===== config.mk =====
export PLATFORM = ihp-sg13g2
export DESIGN_NAME = logic_led_unit
export DESIGN_NICKNAME = d
export VERILOG_FILES = /design/src/rtl/logic_led_unit.sv
export SDC_FILE = /design/constraint.sdc
export NUM_CORES = 1
export LEC_CHECK = 0
export BUFFER_PORTS_ARGS = -buffer_cell sg13g2_buf_4
export CAP_MARGIN = 20
export CORE_ASPECT_RATIO = 0.5
export CORE_UTILIZATION = 35
export DETAILED_ROUTE_END_ITERATION = 8
export HOLD_SLACK_MARGIN = 0.12
export PLACE_DENSITY = 0.6
export REMOVE_ABC_BUFFERS = 1
export SLEW_MARGIN = 20
export SYNTH_ARGS = -nofsm -noshare
export SYNTH_HDL_FRONTEND = slang
export SYNTH_SLANG_ARGS = --single-unit

===== constraint.sdc =====
create_clock -name clk -period 1.1 [get_ports clk]
set_input_delay 0.11 -clock clk [delete_from_list [all_inputs] [get_ports clk]]
set_output_delay 0.11 -clock clk [all_outputs]
set_load 0.01 [all_outputs]

===== src/rtl/logic_led_unit.sv =====
// rtl/logic_led_unit.sv - synchronised, debounced switch logic driving registered LEDs
module logic_led_unit #(
  parameter int          N_IN    = 4,
  parameter int          DEB_MAX = 50000,
  parameter int          DEB_W   = 16,
  parameter logic [15:0] LUT     = 16'hA5EE
) (
  input  logic            clk,
  input  logic            rst_n,
  input  logic [N_IN-1:0] sw_a,
  input  logic [N_IN-1:0] sw_b,
  input  logic [3:0]      sw_f,
  input  logic            lt,
  input  logic            hold,
  output logic            led1,
  output logic            led2,
  output logic            led3,
  output logic            led_chg
);

  localparam int NCH = 2 * N_IN + 4;
  localparam logic [DEB_W-1:0] DEB_LAST = DEB_W'(DEB_MAX - 1);

  logic [NCH-1:0]            sync1_q, sync1_d;
  logic [NCH-1:0]            sync2_q, sync2_d;
  logic [NCH-1:0]            stable_q, stable_d;
  logic [NCH-1:0][DEB_W-1:0] cnt_q, cnt_d;
  logic [2:0]                led_q, led_d;
  logic                      led_chg_q, led_chg_d;

  logic [N_IN-1:0] stab_a;
  logic [N_IN-1:0] stab_b;
  logic [3:0]      stab_f;
  logic            f1, f2, f3;

  // All channels share one bit layout: sw_a in the low bits, then sw_b, then sw_f.
  assign sync1_d = {sw_f, sw_b, sw_a};
  assign sync2_d = sync1_q;

  always_comb begin
    stable_d = stable_q;
    cnt_d    = '0;
    for (int i = 0; i < NCH; i++) begin
      if (sync2_q[i] != stable_q[i]) begin
        if (cnt_q[i] == DEB_LAST) begin
          stable_d[i] = sync2_q[i];
        end else begin
          cnt_d[i] = cnt_q[i] + DEB_W'(1);
        end
      end
    end
  end

  assign stab_a = stable_q[N_IN-1:0];
  assign stab_b = stable_q[2*N_IN-1:N_IN];
  assign stab_f = stable_q[NCH-1:2*N_IN];

  assign f1 = |stab_a;
  assign f2 = ~&stab_b;
  assign f3 = LUT[stab_f];

  always_comb begin
    led_d = {f3, f2, f1};
    if (lt) begin
      led_d = 3'b111;
    end else if (hold) begin
      led_d = led_q;
    end
    led_chg_d = (led_d != led_q);
  end

  always_ff @(posedge clk or negedge rst_n) begin
    if (!rst_n) begin
      sync1_q   <= '0;
      sync2_q   <= '0;
      stable_q  <= '0;
      cnt_q     <= '0;
      led_q     <= '0;
      led_chg_q <= 1'b0;
    end else begin
      sync1_q   <= sync1_d;
      sync2_q   <= sync2_d;
      stable_q  <= stable_d;
      cnt_q     <= cnt_d;
      led_q     <= led_d;
      led_chg_q <= led_chg_d;
    end
  end

  assign led1    = led_q[0];
  assign led2    = led_q[1];
  assign led3    = led_q[2];
  assign led_chg = led_chg_q;

endmodule


After elaboration in Yosys (flattened, before gate mapping)
Memory sizes are Yosys's and may differ from the RTL's.
Cells that the tools add are included.
{ "classes": {"add_sub_neg": 12, "n_mul": 0, "div": 0, "order_cmp": 1, "eq_ne": 25, "n_shift": 0, "mux": 27, "n_bitwise": 0, "n_reduce_logical": 15} }
{ "op_table": {"columns": ["op", "n"], "rows": [
  ["16-bit 2-to-1 mux", 24],
  ["16-bit by 1-bit adder with 16-bit output (second input constant)", 12],
  ["16-bit equality test (second input constant)", 12],
  ["2-bit AND reduction", 12],
  ["1-bit != test", 12],
  ["3-bit 2-to-1 mux", 2],
  ["4-bit by 5-bit less-than comparator with 1-bit output (second input constant)", 1],
  ["4-bit AND reduction", 1],
  ["4-bit OR reduction", 1],
  ["3-bit != test", 1],
  ["1-bit zero test", 1],
  ["1-bit 2-to-1 mux", 1]
]} }
{ "word_totals": {"regBits": 232, "latch_bits": 0, "ramBits": 0, "rom_bits": 16, "inputBits": 16, "out_inout_bits": 4, "wordCells": 109, "memories": 1} }
{ "mem_list": {"columns": ["memory", "depth", "word_bits", "read_ports", "rd_ports_with_merged_regs", "wr", "line", "source"], "rows": [
  ["(no name shown)", 16, 1, 1, 0, 0, "60", "assign f3 = LUT[stab_f];"]
]} }

Depth between registers and ports, before layout
Gate-level depths: netlist (run 1).
{ "depth": {"word_depth": 5, "mapped_depth": 7, "ltp_nobuf": 5} }

Worst setup path after synthesis (run 1)
OpenSTA, ideal clock, no wires.
{ "synth_path": {"path_kind": "reg2reg", "from": "reg cnt_q[33] (netlist bit)", "to": "reg cnt_q[47] (netlist bit)", "setup_ns": 0.123, "arrival_time_ns": 0.993, "t_required_ns": 0.977, "setup_slack_ns": -0.016, "stages_incl_launch_ff": 8, "n_path_buf": 2, "synth_period_minus_slack_ns": 1.116, "path_cell_list": "dfrbpq_1 -> and4_1 -> buf_2 -> and4_1 -> buf_2 -> nand4_1 -> xor2_1 -> nor2_1"} }
{ "synth_rtl": {"columns": ["element", "line", "source"], "rows": [
  ["start: declaration", "27", "logic [NCH-1:0][DEB_W-1:0] cnt_q, cnt_d;"],
  ["start signal: assignment", "84", "cnt_q <= cnt_d;"]
]} }

==> flow_metrics.py, run 1 <==
metrics = {
    "status": {
        "status": "finished, violations left",
        "violations": "negative setup slack",
    },
    "synthesis": {
        "netlist_instances": 1010,
        "ys_warn_count": 1,
        "synth.area.top_cells": "dfrbpq_1, nor2_1, xor2_1, xnor2_1, nand2_1",
        "avgSynthCellArea_sq_um": 19.0,
        "synth_flop_cell": "dfrbpq_1",
        "synth_seq_area_share_pct": 59.1,
        "synth_common_cells": "dfrbpq_1, nor2_1, xor2_1, nand2_1, xnor2_1",
        "yosysTopAreaCellShare_pct": 59.1,
        "synth_cell_types": 28,
        "synth.cell_area_sq_um": 19200,
        "yosysMostFrequentCell": "dfrbpq_1",
        "synth_area_leader_cell": "dfrbpq_1",
        "ys_ff_latch": 232,
    },
    "flow_run": {
        "maxCapViolations": 0,
    },
    "min_path": {
        "hold_path_startpoint": "sync1_q[8]",
        "hp-class": "flop to flop",
    },
    "sta": {
        "holdWs_ns": 0.191,
        "tns_ns": -0.0846,
        "max_slew.worst_pin.slew_ns": 0.238,
        "finalWorstSetupSlack_ns": -0.0308,
        "min_period_over_period_pct": 103,
        "hold_violations": 0,
        "finClkSkew_ns": 0.00630,
        "setup_viol": 8,
        "slew-limit-headroom_pct": 90.5,
        "drv_fanout": 0,
        "rsz0062_at_grt": "true",
        "max_freq_ghz": 0.884,
        "min_period_ns": 1.13,
        "drv_slew": 0,
    },
    "place": {
        "port-buffer-count": 19,
        "gp_congestion": 0.436,
        "dp_hpwl_um": 18600,
    },
    "setup_path": {
        "path_max_fanout": 4,
        "startpoint": "cnt_q[96]",
        "r2r-start": "cnt_q[96]",
        "cp-start-kind": "flop",
        "end_kind": "flop",
        "path_class": "flop to flop",
        "cp.required_ns": 1.22,
        "crit_arrival_ns": 1.25,
    },
    "clocking": {
        "cts_buffer_depth": 3,
        "path_clk_slew_ns": 0.02,
        "tritoncts": "done",
        "numCtsBuffers": 38,
        "clk_latency_ns": 0.26,
        "cts-root-buf": "buf_16",
        "htreeDepth": 3,
        "clock_sinks": 232,
    },
    "drt": {
        "avgRoutedWirePerCell_um": 21.3,
        "initialDrtViolationCount": 302,
        "drc": 0,
        "vias": 7217,
        "viasPerCell": 5.72,
        "routed_wl_um": 26900,
        "first_pass_iters": 4,
        "route.antenna.remaining_nets": 0,
    },
    "floorplan": {
        "row_count": 43,
        "die_h_um": 201,
        "start_util_pct": 35.8,
        "ioPinCount": 20,
        "fp.dieArea_sq_um": 73500,
        "design.core.area_sq_um": 53800,
        "fp.dieW_um": 366,
        "nWellTaps": 0,
    },
    "power_and_ir_drop": {
        "switching_share_pct": 14.3,
        "internal-power_w": 0.0172,
        "pwr-share-clk_pct": 39.5,
        "p_total_w": 0.0201,
        "vdd_drop_max_mv": 13.7,
        "power_switching_w": 0.00286,
        "p_leak_nw": 2050,
        "power_frac_seq_pct": 57.8,
        "powerDensity_nw_per_um2": 860,
        "p_comb_share_pct": 2.6,
    },
    "grt": {
        "overflow": 0,
        "grt_util_all_layers_pct": 4.80,
        "antenna_found_initial": 0,
        "grt_pass1_wl_um": 44300,
        "grt_pass1_vias": 7606,
        "grt_start_max_net_pins": 9,
    },
    "cells_and_area": {
        "diodes": 0,
        "n_fill_cell": 3109,
        "final_util_pct": 43.4,
        "fin_nets": 1277,
        "area.growth.synth_to_final_pct": 21.4,
        "layout-drive-gt1-share_pct": 15.1,
    },
}
[worst paths after layout]
kind,end,slack (ns),cells past startpoint
max,cnt_q[110],-0.03,6
min,sync2_q[8],0.19,0
max reg2reg,cnt_q[110],-0.03,6
min reg2reg,sync2_q[8],0.19,0
max in group asynchronous,cnt_q[152],0.43,3
min in group asynchronous,sync1_q[10],0.21,2
[logic make-up (layout without fill, tap and decap cells)]
logic type             after synthesis  after routing  share of synthesized area, %
XOR/XNOR                           191            191                          14.4
multiplexers                        13             13                          1.23
AND/OR/NAND/NOR                    503            503                          22.3
AO/OA/AOI/OAI                       11             11                         0.595
buffers and inverters               60            312                          2.32
flip-flops                         232            232                          59.1
[final cells by class]
type	count	area, sq um	share of cell area [%]
clock buffers	41	1860	7.97
inverters	30	163	0.700
multi-input cells	718	7690	32.9
flip-flops and latches	232	11400	48.7
repair buffers	241	2250	9.65
[placed cells by master (no fill, tap or decap), types with 2 or more instances in the layout]
master         instances
nor2_1               201
xnor2_1               85
nor4_2                16
o21ai_1                2
buf_2                 43
buf_1                153
inv_1                 30
a21o_1                 4
buf_4                 23
dfrbpq_1             224
nor3_1                28
nand2b_1              18
nand3b_1               2
and4_1                 2
nand3_1               42
mux2_1                13
nand2_2               19
dlygate4sd3_1         14
dfrbpq_2               8
buf_8                  8
a21oi_1                5
nor3_2                 9
nand2_1               75
nand4_1               38
and2_1                14
nand2b_2              10
xor2_1               106
nor2b_1                2
and3_1                 2
nor2_2                12
buf_16                41
nor4_1                10
[state kept, by name, summed over array words and instances, names as in the netlist]
name,cells
cnt_q,192
led_chg,1
led_q,3
stable_q,12
sync1_q,12
sync2_q,12
[stage by stage]
| step | setup slack [ns] | instance area (sq um) | cells |
|---|---|---|---|
| after floorplan | -0.110 | 18900 | 980 |
| after global placement | -0.0465 | 20600 | 1175 |
| after detailed placement | -0.0639 | 20600 | 1175 |
| after CTS | -0.00490 | 22800 | 1242 |
| after global routing | -0.129 | 23300 | 1262 |
| final | -0.0308 | 23300 | 1262 |
[critical path: stages (launching register included)]
cell and delay (ns):
dfrbpq_1 0.18, nand4_1 0.20, nor4_2 0.17, buf_2 0.14, nand3_1 0.12, xor2_1 0.12, nor2_1 0.07
[routing by layer]
metal | up-vias | track usage, % | wire (um)
Metal1 | 3979 | - | -
Metal2 | 3187 | 12.1 | 15700
Metal3 | 51 | 7.58 | 11100
Metal4 | 0 | 0 | 165
Metal5 | - | 0 | 0
[power by group through the flow]
stage,logic (W),clock network (W),registers (W)
global route,0.000587,0.00836,0.0116
CTS,0.000521,0.00805,0.0116
finish,0.000527,0.00794,0.0116
global placement,0.000474,0,0.0117
floorplan,0.000147,0,0.0117
detailed placement,0.000486,0,0.0117
[what timing repair did]
item / CTS / global route
pin swaps: 14 / 54
setup buffers: 12 / 20
endpoints found under the hold margin: 15 / 0
hold buffers: 14 / 0
gates resized for setup: 15 / 82
setup endpoints to repair: 45 / 120
Note: power is estimated with default switching activity, not from simulation.
==> inputs of run 2 (changes only) <==
- PLACE_DENSITY: 0.6 -> 0.64
==> flow_metrics.py, run 2 (synthesized netlist as in run 1, its figures left out) <==
metrics = {
    "setup_path": {
        "r2r_slack_ns": -0.04,
        "crit_path_max_incr_delay_ns": 0.18,
        "cp.required_ns": 1.23,
        "cp_cell_sequence": "nand4_1 -> buf_1 -> nor4_2 -> buf_2 -> nand2_2 -> xor2_1 -> nor2_1",
        "crit_slowest_cell": "dfrbpq_1",
        "path_max_fanout": 3,
        "startpoint": "cnt_q[3]",
        "cp-start-kind": "flop",
        "r2r-start": "cnt_q[3]",
        "end_kind": "flop",
        "path_class": "flop to flop",
        "crit_arrival_ns": 1.27,
    },
    "cells_and_area": {
        "layout-drive-gt1-share_pct": 15.6,
        "final_area_sq_um": 23400,
        "mostFrequentLayoutCells": "dfrbpq_1, nor2_1, buf_1, xor2_1, xnor2_1",
        "top_register": "cnt_q",
        "largest_register_ffs": 192,
        "n_fill_cell": 3075,
        "area.growth.synth_to_final_pct": 21.9,
        "fin_nets": 1289,
        "final_common_cell": "dfrbpq_1",
        "diodes": 0,
        "instances_no_fill": 1274,
    },
    "floorplan": {
        "design.core.area_sq_um": 53800,
        "fp.dieW_um": 366,
        "nWellTaps": 0,
        "start_util_pct": 35.8,
        "fp.dieArea_sq_um": 73500,
        "ioPinCount": 20,
        "die_h_um": 201,
        "row_count": 43,
    },
    "grt": {
        "grt_start_max_net_pins": 9,
        "grt_util_all_layers_pct": 4.85,
        "overflow": 0,
        "grt_pass1_vias": 7654,
        "antenna_found_initial": 0,
        "grt_pass1_wl_um": 44900,
    },
    "drt": {
        "vias": 7353,
        "drt-metal2-wl_um": 16600,
        "routed_wl_um": 27700,
        "viasPerCell": 5.77,
        "route.antenna.remaining_nets": 0,
        "metal3_length_um": 10800,
        "drc": 0,
        "metal4_length_um": 233,
        "routed.top_layer": "Metal4",
        "avgRoutedWirePerCell_um": 21.7,
        "first_pass_iters": 4,
        "initialDrtViolationCount": 391,
    },
    "sta": {
        "drv_slew": 0,
        "max_slew.worst_pin.slew_ns": 0.265,
        "slew-limit-headroom_pct": 89.4,
        "holdWs_ns": 0.191,
        "hold_violations": 0,
        "max_freq_ghz": 0.875,
        "min_period_over_period_pct": 104,
        "drv_fanout": 0,
        "finalWorstSetupSlack_ns": -0.0429,
        "setup_viol": 10,
        "finClkSkew_ns": 0.00395,
        "tns_ns": -0.193,
        "rsz0062_at_grt": "true",
        "min_period_ns": 1.14,
    },
    "status": {
        "status": "finished, violations left",
        "violations": "negative setup slack",
    },
    "power_and_ir_drop": {
        "vdd_drop_max_mv": 14.9,
        "p_leak_nw": 2050,
        "powerDensity_nw_per_um2": 856,
        "p_total_w": 0.0201,
    },
    "clocking": {
        "clk_latency_ns": 0.25,
        "cts_buffer_depth": 3,
        "path_clk_slew_ns": 0.02,
        "tritoncts": "done",
        "clock_sinks": 232,
        "htreeDepth": 3,
        "cts-root-buf": "buf_16",
        "numCtsBuffers": 38,
    },
    "place": {
        "gp_congestion": 0.436,
        "dp_cells": 1168,
        "dp_hpwl_um": 19200,
        "port-buffer-count": 19,
        "placed_cell_area_sq_um": 20600,
    },
    "min_path": {
        "hold_path_startpoint": "sync1_q[7]",
        "hp-class": "flop to flop",
    },
    "flow_run": {
        "maxCapViolations": 0,
    },
}
run 2: cell count changes in the layout (fill, tap and decap cells not counted), sizes merged:
cell  delta
buf     +12
run 2: power breakdown:
| group | internal (W) | total [W] | switching (W) |
|---|---|---|---|
| combinational | 0.000233 | 0.000541 | 0.000308 |
| sequential | 0.0116 | 0.0116 | 0.0000486 |
| clock | 0.00542 | 0.00791 | 0.00249 |
| total | 0.0172 | 0.0201 | 0.00285 |
run 2: path summary, 6_finish.rpt:
kind                               to  cells past startpoint
setup / recovery            cnt_q[12]                      7
hold / removal             sync2_q[7]                      0
setup reg to reg            cnt_q[12]                      7
hold reg to reg            sync2_q[7]                      0
max in group asynchronous   cnt_q[11]                      3
min in group asynchronous   cnt_q[79]                      2
run 2: final cells by class:
| type | count | area [sq um] | area share [%] |
|---|---|---|---|
| sequential | 232 | 11400 | 48.6 |
| clock buffer | 41 | 1860 | 7.94 |
| inverter | 30 | 163 | 0.697 |
| multi-input combinational | 718 | 7710 | 32.9 |
| timing repair buffer | 253 | 2300 | 9.83 |
run 2: what timing repair did:
item | CTS | global route
hold endpoints to repair | 16 | 0
endpoints found under the setup margin | 53 | 124
gates resized for setup | 15 | 82
hold buffers | 14 | 0
setup buffers | 14 | 38
pin swaps | 18 | 53
run 2: stage by stage:
stage               setup WS, ns  utilization [%]
detailed placement       -0.0830             38.3
global route              -0.108             43.6
CTS                      -0.0202             42.5
floorplan                 -0.110                -
finish                   -0.0429             43.6
global placement         -0.0630             38.3
run 2: routing by layer:
layer,vias to the layer above,GRT usage [%]
Metal1,4019,-
Metal2,3294,12.7
Metal3,40,7.28
Metal4,0,0.0528
Metal5,-,0
run 2: critical path, delay by kind of cell (launching register included):
| family | cells | cell delay [ns] |
|---|---|---|
| buffers and inverters | 2 | 0.26 |
| and+or+nand+nor | 4 | 0.47 |
| DFF | 1 | 0.18 |
| xor gates and xnor gates | 1 | 0.11 |
==> inputs of run 3 (changes only) <==
- BUFFER_PORTS_ARGS: -buffer_cell sg13g2_buf_4 -> -buffer_cell sg13g2_buf_2
- CORE_UTILIZATION: 35 -> 30
- PLACE_DENSITY: 0.64 -> 0.58
==> flow_metrics.py, run 3 (synthesized netlist as in run 1, its figures left out) <==
metrics = {
    "status": {
        "status": "finished, violations left",
        "violations": "negative setup slack",
    },
    "floorplan": {
        "ioPinCount": 20,
        "die_h_um": 214,
        "nWellTaps": 0,
        "row_count": 46,
        "fp.dieW_um": 393,
        "design.core.area_sq_um": 62200,
        "fp.dieArea_sq_um": 84100,
        "start_util_pct": 30.9,
    },
    "clocking": {
        "cts_buffer_depth": 3,
        "tritoncts": "done",
        "clk_latency_ns": 0.25,
        "path_clk_slew_ns": 0.02,
        "cts-root-buf": "buf_16",
        "htreeDepth": 3,
        "numCtsBuffers": 38,
        "clock_sinks": 232,
    },
    "drt": {
        "avgRoutedWirePerCell_um": 21.5,
        "metal4_length_um": 166,
        "viasPerCell": 5.72,
        "metal3_length_um": 10800,
        "drc": 0,
        "first_pass_iters": 4,
        "initialDrtViolationCount": 305,
        "drt-metal2-wl_um": 16100,
        "vias": 7199,
        "routed_wl_um": 27100,
        "route.antenna.remaining_nets": 0,
    },
    "cells_and_area": {
        "mostFrequentLayoutCells": "dfrbpq_1, nor2_1, buf_1, xor2_1, xnor2_1",
        "top_register": "cnt_q",
        "diodes": 0,
        "final_common_cell": "dfrbpq_1",
        "largest_register_ffs": 192,
        "fin_nets": 1274,
        "n_fill_cell": 3784,
        "layout-drive-gt1-share_pct": 16.0,
        "area.growth.synth_to_final_pct": 21.0,
    },
    "flow_run": {
        "maxCapViolations": 0,
    },
    "sta": {
        "holdWs_ns": 0.189,
        "finalWorstSetupSlack_ns": -0.0113,
        "finClkSkew_ns": 0.00645,
        "min_period_ns": 1.11,
        "rsz0062_at_grt": "true",
        "max_freq_ghz": 0.900,
        "tns_ns": -0.0252,
        "slew-limit-headroom_pct": 90.6,
        "max_slew.worst_pin.slew_ns": 0.235,
        "drv_fanout": 0,
        "drv_slew": 0,
        "min_period_over_period_pct": 101,
        "setup_viol": 5,
        "hold_violations": 0,
    },
    "power_and_ir_drop": {
        "p_leak_nw": 2570,
        "vdd_drop_max_mv": 7.28,
        "p_total_w": 0.0201,
        "powerDensity_nw_per_um2": 863,
    },
    "setup_path": {
        "cp.required_ns": 1.24,
        "path_class": "flop to flop",
        "cp-start-kind": "flop",
        "crit_arrival_ns": 1.25,
        "path_max_fanout": 5,
        "end_kind": "flop",
    },
    "place": {
        "gp_congestion": 0.436,
        "dp_hpwl_um": 19100,
        "port-buffer-count": 19,
    },
    "min_path": {
        "hp-class": "flop to flop",
    },
    "grt": {
        "grt_pass1_vias": 7415,
        "use_metal3_pct": 6.27,
        "grt_pass1_wl_um": 44000,
        "grtUsagemetal4_pct": 0,
        "grt-busiest-layer": "Metal2",
        "grt_util_all_layers_pct": 4.16,
        "overflow": 0,
        "grtUsagemetal2_pct": 10.9,
        "antenna_found_initial": 0,
        "grt_start_max_net_pins": 9,
    },
}
run 3: final timing paths:
check	cells past startpoint	to	from	slack, ns
min in group asynchronous	2	sync1_q[7]	rst_n	0.20
max in group asynchronous	4	cnt_q[63]	rst_n	0.54
setup / recovery	6	cnt_q[95]	cnt_q[82]	-0.01
hold / removal	0	sync2_q[11]	sync1_q[11]	0.19
hold reg to reg	0	sync2_q[11]	sync1_q[11]	0.19
setup reg to reg	6	cnt_q[95]	cnt_q[82]	-0.01
run 3: what timing repair did:
item                                    in CTS  in global routing
setup buffers                                6                 35
hold endpoints to repair                    16                  0
pin swaps                                   10                 71
endpoints found under the setup margin      42                110
hold buffers                                13                  0
resized for setup                            9                 91
run 3: through the flow:
stage / area, sq um / utilization, % / cells / setup slack [ns]
floorplan: 18900 / - / 980 / -0.110
CTS: 22600 / 36.4 / 1225 / 0.0000104
detailed placement: 20400 / 32.9 / 1165 / -0.0897
global route: 23300 / 37.4 / 1259 / -0.110
global placement: 20400 / 32.9 / 1165 / -0.0623
finish: 23300 / 37.4 / 1259 / -0.0113
run 3: final cells by class:
cell class	count	area, sq um	area share [%]
Multi-Input combinational cell	718	7750	33.3
Clock buffer	41	1860	7.99
Inverter	30	163	0.702
Sequential cell	232	11400	48.9
Timing Repair Buffer	238	2120	9.09
run 3: per-layer routing:
metal	share of wire, %	vias up
Metal4	0.61	0
Metal5	0	-
Metal1	-	3990
Metal2	60	3160
Metal3	40	49
run 3: critical path: stages, from the launching register on:
cell and delay [ns]:
dfrbpq_1 0.18, nand4_1 0.20, nor4_2 0.17, buf_2 0.15, nand4_1 0.12, xor2_1 0.13
nor2_2 0.05
run 3: power by group:
part           switching (W)  total (W)  internal (W)
registers          0.0000466     0.0116        0.0116
clock network        0.00251    0.00793       0.00542
logic               0.000305   0.000528      0.000222
total                0.00286     0.0201        0.0172
